File: config.mk
export PLATFORM = ihp-sg13g2
export DESIGN_NAME = sram_arbiter
export DESIGN_NICKNAME = d
export VERILOG_FILES = /design/src/rtl/sram_arbiter.sv
export SDC_FILE = /design/constraint.sdc
export NUM_CORES = 1
export LEC_CHECK = 0
export BUFFER_PORTS_ARGS = -buffer_cell sg13g2_buf_2
export CORE_MARGIN = 20
export CORE_UTILIZATION = 29
export DETAILED_ROUTE_END_ITERATION = 6
export GPL_ROUTABILITY_DRIVEN = 0
export GPL_TIMING_DRIVEN = 0
export PLACE_DENSITY = 0.88
export REMOVE_ABC_BUFFERS = 1
export SYNTH_ARGS = -nofsm -noshare
export SYNTH_HDL_FRONTEND = slang
export SYNTH_SLANG_ARGS = --single-unit
File: constraint.sdc
create_clock -name clk -period 1.95 [get_ports clk]
set_input_delay 0.2925 -clock clk [delete_from_list [all_inputs] [get_ports clk]]
set_output_delay 0.2925 -clock clk [all_outputs]
set_load 0.01 [all_outputs]
File: src/rtl/sram_arbiter.sv
// -----------------------------------------------------------------------------
// sram_arbiter
//   Two-port arbiter in front of a single-port SRAM with a 1-cycle registered
//   read. Port 0 is a read-only instruction port; port 1 is a read/write data
//   port. Grants are combinational from the requests and a 1-bit priority
//   pointer that alternates only under contention. Every accepted access is
//   answered exactly one cycle later with an rvalid pulse on the accepting
//   port, carrying read data (in-range reads) or an error flag (out-of-range).
//
// Ports
//   clk, rst_n                  clock, asynchronous active-low reset
//   p0_req/addr                 instruction port request (byte address)
//   p0_gnt/rvalid/rdata/err     instruction port grant and response
//   p1_req/we/be/addr/wdata     data port request (byte address)
//   p1_gnt/rvalid/rdata/err     data port grant and response
//   mem_addr/be/we/wdata        SRAM command (word address)
//   mem_rdata                   SRAM read data, valid the cycle after a read
// -----------------------------------------------------------------------------
module sram_arbiter #(
    parameter int ADDR_WIDTH = 12,
    parameter int WORD_WIDTH = 32,
    parameter int BYTES      = WORD_WIDTH / 8
) (
    input  logic                  clk,
    input  logic                  rst_n,

    input  logic                  p0_req,
    input  logic [31:0]           p0_addr,
    output logic                  p0_gnt,
    output logic                  p0_rvalid,
    output logic [WORD_WIDTH-1:0] p0_rdata,
    output logic                  p0_err,

    input  logic                  p1_req,
    input  logic                  p1_we,
    input  logic [BYTES-1:0]      p1_be,
    input  logic [31:0]           p1_addr,
    input  logic [WORD_WIDTH-1:0] p1_wdata,
    output logic                  p1_gnt,
    output logic                  p1_rvalid,
    output logic [WORD_WIDTH-1:0] p1_rdata,
    output logic                  p1_err,

    output logic [ADDR_WIDTH-1:0] mem_addr,
    output logic [BYTES-1:0]      mem_be,
    output logic                  mem_we,
    output logic [WORD_WIDTH-1:0] mem_wdata,
    input  logic [WORD_WIDTH-1:0] mem_rdata
);

    // Priority pointer: 0 favours p0, 1 favours p1 when both request.
    logic prio_q, prio_d;

    // Response pipeline: one entry describing the access accepted last edge.
    logic vld_q,  vld_d;    // an access was accepted
    logic port_q, port_d;   // 0 = p0, 1 = p1
    logic oor_q,  oor_d;    // access was out of range
    logic rd_q,   rd_d;     // access was a read (return SRAM data)

    logic        gnt0, gnt1;
    logic [31:0] sel_addr;
    logic        oor;
    logic [WORD_WIDTH-1:0] resp_data;

    // -------------------------------------------------------------------------
    // Arbitration and SRAM command
    // -------------------------------------------------------------------------
    always_comb begin
        // NOTE: every signal gets a default before any branch so that no path
        // leaves it unassigned; otherwise synthesis infers a latch.
        gnt0      = 1'b0;
        gnt1      = 1'b0;
        prio_d    = prio_q;
        mem_addr  = '0;
        mem_be    = '0;
        mem_we    = 1'b0;
        mem_wdata = '0;

        if (p0_req && p1_req) begin
            gnt1   = prio_q;
            gnt0   = ~prio_q;
            // The winner was the port named by prio; hand priority to the loser.
            prio_d = ~prio_q;
        end else begin
            gnt0 = p0_req;
            gnt1 = p1_req;
        end

        sel_addr = gnt1 ? p1_addr : p0_addr;
        // Any address bit above the SRAM's byte range makes the access illegal.
        oor      = (sel_addr >> (ADDR_WIDTH + 2)) != 32'd0;

        if (gnt0) begin
            mem_addr = sel_addr[ADDR_WIDTH+1:2];
            mem_be   = '1;
        end else if (gnt1) begin
            mem_addr  = sel_addr[ADDR_WIDTH+1:2];
            mem_be    = p1_be;
            mem_we    = p1_we & ~oor;   // out-of-range writes are accepted but dropped
            mem_wdata = p1_wdata;
        end

        vld_d  = gnt0 | gnt1;
        port_d = gnt1;
        oor_d  = oor;
        rd_d   = gnt0 | (gnt1 & ~p1_we);
    end

    assign p0_gnt = gnt0;
    assign p1_gnt = gnt1;

    // -------------------------------------------------------------------------
    // State
    // -------------------------------------------------------------------------
    // NOTE: sequential state uses non-blocking assignments so every flop
    // samples its pre-edge value regardless of statement order.
    always_ff @(posedge clk or negedge rst_n) begin
        if (!rst_n) begin
            prio_q <= 1'b0;
            vld_q  <= 1'b0;
            port_q <= 1'b0;
            oor_q  <= 1'b0;
            rd_q   <= 1'b0;
        end else begin
            prio_q <= prio_d;
            vld_q  <= vld_d;
            port_q <= port_d;
            oor_q  <= oor_d;
            rd_q   <= rd_d;
        end
    end

    // -------------------------------------------------------------------------
    // Response: SRAM data only for in-range reads, zero otherwise. Because
    // vld_q is cleared asynchronously, all response outputs are 0 in reset and
    // any access accepted just before reset never produces an rvalid.
    // -------------------------------------------------------------------------
    assign resp_data = (vld_q && rd_q && !oor_q) ? mem_rdata : '0;

    assign p0_rvalid = vld_q & ~port_q;
    assign p1_rvalid = vld_q &  port_q;
    assign p0_rdata  = p0_rvalid ? resp_data : '0;
    assign p1_rdata  = p1_rvalid ? resp_data : '0;
    assign p0_err    = p0_rvalid & oor_q;
    assign p1_err    = p1_rvalid & oor_q;

endmodule

---- After elaboration in Yosys (flattened, before gate mapping) ----
Index checks and enable logic that the tools add are counted.
W data, S select, Z words.
storage, ports and cells
  flip-flop bits (word level) ............. 5
  bits in latches ......................... 0
  RAM bits ................................ 0
  bits in read-only memories .............. 0
  input bits .............................. 137
  output and inout bits ................... 119
  logic and storage cells ................. 36
  memories ................................ 0
cells by class
  $add $sub $neg .......................... 0
  $mul .................................... 0
  div/mod/pow operators ................... 0
  order comparisons ....................... 0
  eq/ne operators ......................... 0
  shifts and indexed selects .............. 0
  muxes and demuxes ....................... 14
  bitwise operators ....................... 12
  reductions and logical operators ........ 5
operator list
  cell                 count
  $mux W32             6
  $reduce_bool A32 Y1  1
  $mux W12             2
  $mux W4              2
  $and A1 B1 Y1        6
  $mux W1              4
  $not A1 Y1           4
  $logic_and A1 B1 Y1  3
  $or A1 B1 Y1         2
  $logic_not A1 Y1     1

---- Longest topological paths before layout ----
Gate-level depths: netlist of the first run.
  depth in word-level cells ............... 8
  depth in mapped cells ................... 5
  gate-level depth less buffers ........... 4

---- Worst setup path after synthesis of the first run ----
OpenSTA, ideal clock, no wires.
  path kind ............................... input port to output port
  from .................................... input p1_addr[27]
  to ...................................... output mem_we
  data arrival time ....................... 0.856 ns
  path slack .............................. 0.802 ns
  stages on the path ...................... 4
  cells stage by stage .................... or4_1 nor3_2 and4_1 and3_1
between the ends
  longest elaborated chain between the ends .. 6
RTL lines
  item                 line  source
  start: declaration   37    input logic [31:0] p1_addr,
  $mux W32             89    sel_addr = gnt1 ? p1_addr : p0_addr;
  $reduce_bool A32 Y1  91    oor = (sel_addr >> (ADDR_WIDTH + 2)) != 32'd0;
  $not A1 Y1           99    mem_we = p1_we & ~oor;
  $and A1 B1 Y1        99
  $mux W1              96    end else if (gnt1) begin
  $mux W1              93    if (gnt0) begin
  end: declaration     46    output logic mem_we,
No other way between the ends.

---- Worst setup path in the final report of the first run ----
  from .................................... input p1_req
  to ...................................... output mem_addr[9]
between the ends
  longest elaborated chain between the ends .. 5
  elaborated cells on any way between the ends .. 6
  those cells by class .................... mux: 5; reduce/logical: 1
RTL lines
  item                 line  source
  start: declaration   34    input logic p1_req,
  $logic_and A1 B1 Y1  79    if (p0_req && p1_req) begin
  $mux W1              79
  $mux W32             89
  $mux W12             96
  $mux W12 (*)         93
  end: declaration     44    output logic [ADDR_WIDTH-1:0] mem_addr,
Mark *: on every way between the ends. The rest lies on a longest branch, timed or not.

==> results.yml, run 1 <==
grt:
  antenna_found_initial: 0
  grtUsageTotal_pct: 11.1
  grt_pass1_vias: 1989
  grt-ovfl-total: 0
  grt_start_max_net_pins: 9
  grt_pass1_wl_um: 16700
drt:
  ant_nets: 0
  metal4_length_um: 185
  wl_metal3_um: 7310
  routedWlPerCell_um: 28.9
  drt-initial-drc-count: 82
  totalWireLength_um: 12700
  wl_metal2_um: 5210
  drc: 0
  viasPerCell: 4.55
  drt_pass1_iterations: 4
  vias: 1997
die:
  rows: 20
  core-area_mm2: 0.00610
  die_width_um: 121
  die-area_mm2: 0.0147
  num_tap_cells: 0
  start_util_pct: 31.3
  io_pins: 256
  die_y_um: 121
cts:
  clkLatencyLatePin_ns: 0.15
  root_buffer: "buf_4"
  cts_buffers: 3
  ctsLongestPathBuffers: 2
  cts_tree: "done"
  clk_pin_slew_ns: 0.03
  cts_setup_buffers: 0
  clock-sinks: 5
  cts.hold.buffers_added: 0
  cts_resized: 0
  htree_levels: 1
power_and_ir_drop:
  p_leak_nw: 154
  p_per_area_mw_per_mm2: 151
  vdd_drop_max_mv: 1.13
worst_setup_path:
  path_common_cell: "buf_1"
  critical_path_class: "primary input to output port"
  crit_required_ns: 1.66
  critical_path.slowest_cell: "buf_1"
  cp_cell_sequence: "buf_2 -> buf_1 -> a21oi_2 -> buf_1 -> buf_1 -> a22oi_1 -> inv_1 -> buf_2"
  critPathMaxFanout: 8
  critPathBufInv: 6
  end_kind: "output port"
  crit_arrival_ns: 1.26
  cp-start-kind: "primary input"
  max_stage_delay_ns: 0.20
  cpLargestDelayFamily: "buffers and inverters"
job:
  maxCapViolCount: 0
sta:
  min_period_ns: 1.55
  setup_viol: 0
  max_freq_mhz: 646
  finClkSkew_ns: 0.000221
  drv_fanout: 0
  slew-limit-headroom_pct: 93.2
  fin_crit_sh_pct: 79.4
  setup_tns_ns: 0
  maxSlewViolCount: 0
  rsz0062_at_grt: "false"
  worst_pin_slew_ns: 0.172
  hold_violations: 0
finish:
  layout_common_cells: "buf_2 (251), and2_1 (99), buf_1 (22)"
  area_growth_pct: 121
  final_cells: 439
  num-nets-final: 577
  final_common_cell: "buf_2"
  drive_above_1_share_pct: 59.5
  utilization_pct: 69.0
  insertedDiodeCount: 0
worst_hold_path:
  hp-class: "register to register"
yosys:
  ys.flop_type: "dfrbpq_1"
  syn_avg_cell_area_um2: 10.9
  syn_inst: 175
  synth-seq-cells: 5
  yosys_warnings: 1
  syn-cell-area_mm2: 0.00191
  synth_cell_types: 24
  synth_seq_area_share_pct: 12.9
placement:
  dp_hpwl_um: 11700
  portBuffers: 251
  dp_cells: 435
outcome:
  status: "finished clean"
-- per-layer routing --
| metal | vias to the layer above | share of wire, % | GRT usage, % |
|---|---|---|---|
| Metal1 | 1085 | - | - |
| Metal2 | 872 | 41 | 23.1 |
| Metal3 | 40 | 58 | 21.4 |
| Metal4 | 0 | 1.5 | 0.165 |
| Metal5 | - | 0 | 0 |
-- where the power goes --
part | switching, mW | internal [mW] | total, mW
sequential | 0.00870 | 0.157 | 0.166
combinational | 0.180 | 0.208 | 0.387
clock | 0.0251 | 0.0574 | 0.0826
total | 0.213 | 0.422 | 0.636
-- state kept, by name, summed over array words and instances, names as in the netlist --
name / count
oor_q: 1
vld_q: 1
prio_q: 1
port_q: 1
rd_q: 1
-- synthesized netlist by cell type (2+ instances only) --
library cell / count / area [um2]
and2_1: 99 / 898
inv_1: 14 / 76.2
a22oi_1: 12 / 130
buf_2: 8 / 72.6
dfrbpq_1: 5 / 245
a21o_1: 4 / 50.8
buf_8: 4 / 94.3
nand2b_1: 4 / 36.3
nor4_1: 4 / 43.5
nand2_1: 3 / 21.8
or4_1: 3 / 43.5
nor2b_2: 2 / 25.4
nor3_1: 2 / 18.1
-- worst paths after layout --
check                              startpoint                 end  slack (ns)  depth (start not counted)
min                        prio_q$_DFFE_PN0P_  prio_q$_DFFE_PN0P_        0.30                          1
max reg2reg                prio_q$_DFFE_PN0P_     oor_q$_DFF_PN0_        1.11                          5
min reg2reg                prio_q$_DFFE_PN0P_  prio_q$_DFFE_PN0P_        0.30                          1
min in group asynchronous               rst_n     oor_q$_DFF_PN0_        0.34                          1
max in group asynchronous               rst_n  prio_q$_DFFE_PN0P_        1.59                          1
max                                    p1_req         mem_addr[9]        0.40                          8
-- final cells by class --
type / count / area (um2)
Timing Repair Buffer: 273 / 2440
Fill cell: 331 / 1890
Multi-Input combinational cell: 143 / 1400
Sequential cell: 5 / 245
Inverter: 14 / 76.2
Clock buffer: 3 / 43.5
Clock inverter: 1 / 5.44
-- metrics by stage --
stage	setup WS (ns)	power, mW	area [um2]	hold slack, ns
after floorplan	0.682	0.310	1720	0.278
after global placement	0.437	0.532	4000	0.291
after detailed placement	0.386	0.556	4160	0.301
after CTS	0.384	0.640	4210	0.310
after global routing	0.296	0.677	4210	0.323
final	0.401	0.636	4210	0.304
-- logic make-up (layout without fill, tap and decap cells) --
group / count (synthesis) / in the layout / share of synthesized area (%)
simple gates: 124 / 124 / 62.1
compound gates: 18 / 18 / 10.7
xor+xnor: 1 / 1 / 0.762
buf+inv: 27 / 291 / 13.5
flops: 5 / 5 / 12.9
(Power assumes the default switching activity.)
==> inputs of run 2 (changes only) <==
--- a/config.mk
+++ b/config.mk
@@ -5,13 +5,14 @@
 export SDC_FILE = /design/constraint.sdc
 export NUM_CORES = 1
 export LEC_CHECK = 0
+export ABC_AREA = 1
 export BUFFER_PORTS_ARGS = -buffer_cell sg13g2_buf_2
 export CORE_MARGIN = 20
-export CORE_UTILIZATION = 29
+export CORE_UTILIZATION = 31
 export DETAILED_ROUTE_END_ITERATION = 6
 export GPL_ROUTABILITY_DRIVEN = 0
 export GPL_TIMING_DRIVEN = 0
-export PLACE_DENSITY = 0.88
+export PLACE_DENSITY = 0.84
 export REMOVE_ABC_BUFFERS = 1
 export SYNTH_ARGS = -nofsm -noshare
 export SYNTH_HDL_FRONTEND = slang
==> constraint.sdc (replaced) <==
create_clock -name clk -period 1.5 [get_ports clk]
set_input_delay 0.225 -clock clk [delete_from_list [all_inputs] [get_ports clk]]
set_output_delay 0.225 -clock clk [all_outputs]
set_load 0.01 [all_outputs]
==> results.yml, run 2 <==
grt:
  grt_pass1_vias: 2331
  grt_util_metal2_pct: 19.8
  grt_start_max_net_pins: 9
  grtUsageTotal_pct: 11.0
  metal3_usage_pct: 23.4
  grt_busiest_layer: "Metal3"
  grt-ovfl-total: 0
  antenna_found_initial: 0
  grt_pass1_wl_um: 18200
  grt_use_metal4_pct: 0
cts:
  clk_pin_slew_ns: 0.03
  cts_buffers: 3
  clock-sinks: 5
  clkLatencyLatePin_ns: 0.16
  root_buffer: "buf_4"
  cts.hold.buffers_added: 0
  htree_levels: 1
  cts_setup_buffers: 0
  cts_resized: 0
  cts_tree: "done"
  ctsLongestPathBuffers: 2
worst_setup_path:
  crit_arrival_ns: 1.21
  critPathMaxFanout: 8
  cp-start-kind: "register"
  path_common_cell: "buf_1"
  cp_cell_sequence: "nand2_1 -> buf_1 -> buf_1 -> buf_1 -> nor3_1 -> buf_2"
  end_kind: "output port"
  crit_required_ns: 1.27
  max_stage_delay_ns: 0.19
  critical_path_class: "register to output port"
  critical_path.slowest_cell: "dfrbpq_1"
sta:
  hold_violations: 0
  worst_slack_ns: 0.0649
  setup_tns_ns: 0
  worst_pin_slew_ns: 0.178
  fin_crit_sh_pct: 95.7
  min_period_ns: 1.44
  drv_fanout: 0
  max_freq_mhz: 697
  setup_viol: 0
  slew-limit-headroom_pct: 92.9
  rsz0062_at_grt: "false"
  finClkSkew_ns: 0.000114
  maxSlewViolCount: 0
yosys:
  yosys_warnings: 1
  synthTopCellsByArea: "nor3_1 (24%), nor2b_1 (13%), inv_1 (11%)"
  synth_seq_area_share_pct: 10.5
  syn_avg_cell_area_um2: 9.36
  post-synth-top-area-cell: "nor3_1"
  syn_inst: 250
  netlist_top_cells_count: "nor3_1 (61), inv_1 (49), nor2b_1 (34)"
  yosysMostFrequentCell: "nor3_1"
  syn-cell-area_mm2: 0.00234
  ys.flop_type: "dfrbpq_1"
  synth-seq-cells: 5
  post-synth-top-area-fraction_pct: 23.7
  synth_cell_types: 20
drt:
  vias: 2343
  viasPerCell: 4.53
  drt_pass1_iterations: 4
  routedWlPerCell_um: 26.2
  metal4_length_um: 134
  ant_nets: 0
  drc: 0
  wl_metal2_um: 4860
  wl_metal3_um: 8550
  drt-initial-drc-count: 94
  totalWireLength_um: 13500
power_and_ir_drop:
  p_sw_mw: 0.422
  p_per_area_mw_per_mm2: 219
  cell_internal_pwr_mw: 0.594
  switching_share_pct: 41.6
  p_clk_share_pct: 10.8
  seqPwrFrac_pct: 21.4
  p_leak_nw: 198
  comb_power_share_pct: 67.8
  vdd_drop_max_mv: 1.49
job:
  maxCapViolCount: 0
finish:
  layout_common_cells: "buf_2 (256), nor3_1 (61), inv_1 (50)"
  fillCellCount: 394
  final_common_cell: "buf_2"
  multiInputGateArea_mm2: 0.00156
  num-nets-final: 655
  final_cells: 517
  design_area_mm2: 0.00464
  drive_above_1_share_pct: 52.2
  seqCellArea_um2: 245
  area_growth_pct: 98.5
  insertedDiodeCount: 0
placement:
  dp_slack_ns: 0.0877
  postPlaceCellArea_mm2: 0.00458
  dp_hpwl_um: 12500
  dp_cells: 513
  portBuffers: 251
die:
  die_width_um: 127
  start_util_pct: 32.6
  num_tap_cells: 0
  rows: 22
  core-area_mm2: 0.00719
  io_pins: 256
  die-area_mm2: 0.0161
  die_y_um: 127
outcome:
  status: "finished clean"
worst_hold_path:
  hp-class: "primary input to register"
[run 2: cell types whose count changed after synthesis, sizes merged, moves of 14 or more]
cell	before	now
and2	100	1
inv	14	51
nand2	3	25
nor2	1	27
nor2b	2	35
nor3	3	64
o21ai	0	14
[run 2: worst paths after layout]
| kind | from | end | slack [ns] | cells past startpoint |
|---|---|---|---|---|
| setup / recovery | vld_q$_DFF_PN0_ | p1_rdata[18] | 0.06 | 6 |
| hold / removal | p1_we | rd_q$_DFF_PN0_ | 0.21 | 2 |
| setup reg to reg | prio_q$_DFFE_PN0P_ | oor_q$_DFF_PN0_ | 0.53 | 8 |
| hold reg to reg | prio_q$_DFFE_PN0P_ | prio_q$_DFFE_PN0P_ | 0.29 | 1 |
| max in group asynchronous | rst_n | vld_q$_DFF_PN0_ | 1.21 | 1 |
| min in group asynchronous | rst_n | port_q$_DFF_PN0_ | 0.27 | 1 |
[run 2: final cells by class]
cell class	instances	area share [%]
Timing Repair Buffer	282	54.1
Multi-Input combinational cell	175	33.5
Clock buffer	3	0.938
Sequential cell	5	5.28
Clock inverter	1	0.117
Inverter	51	6.06
[run 2: metrics by stage]
stage                     util [%]  hold WS, ns  power [mW]
after global placement        60.7        0.281       0.839
after CTS                     64.5        0.211        1.01
after floorplan                  -        0.269       0.493
after detailed placement      63.8        0.288       0.900
final                         64.6        0.214        1.02
after global routing          64.6        0.214        1.08
[run 2: cells by family (layout without fill, tap and decap cells)]
family	count (synthesis)	in the layout	synth area share, %
AND/OR/NAND/NOR	155	155	58.0
XOR/XNOR	1	1	0.621
buffers and inverters	70	337	23.0
flip-flops	5	5	10.5
AO/OA/AOI/OAI	19	19	7.99
[run 2: power groups by stage]
stage / clock [mW] / sequential, mW / combinational [mW]
2_1_floorplan: 0 / 0.217 / 0.276
3_3_place_gp: 0 / 0.219 / 0.620
3_5_place_dp: 0 / 0.219 / 0.681
4_1_cts: 0.112 / 0.218 / 0.682
5_1_grt: 0.118 / 0.220 / 0.745
6_report: 0.110 / 0.217 / 0.689
[run 2: worst max-delay path: cells and delay by family (launching register included)]
family        cells  cell delay (ns)
buf+inv           4             0.64
flops             1             0.19
simple gates      2             0.23
[run 2: metal layers]
metal | up-vias | share of wire, %
Metal1 | 1311 | -
Metal2 | 995 | 36
Metal3 | 37 | 63
Metal4 | 0 | 0.99
Metal5 | - | 0
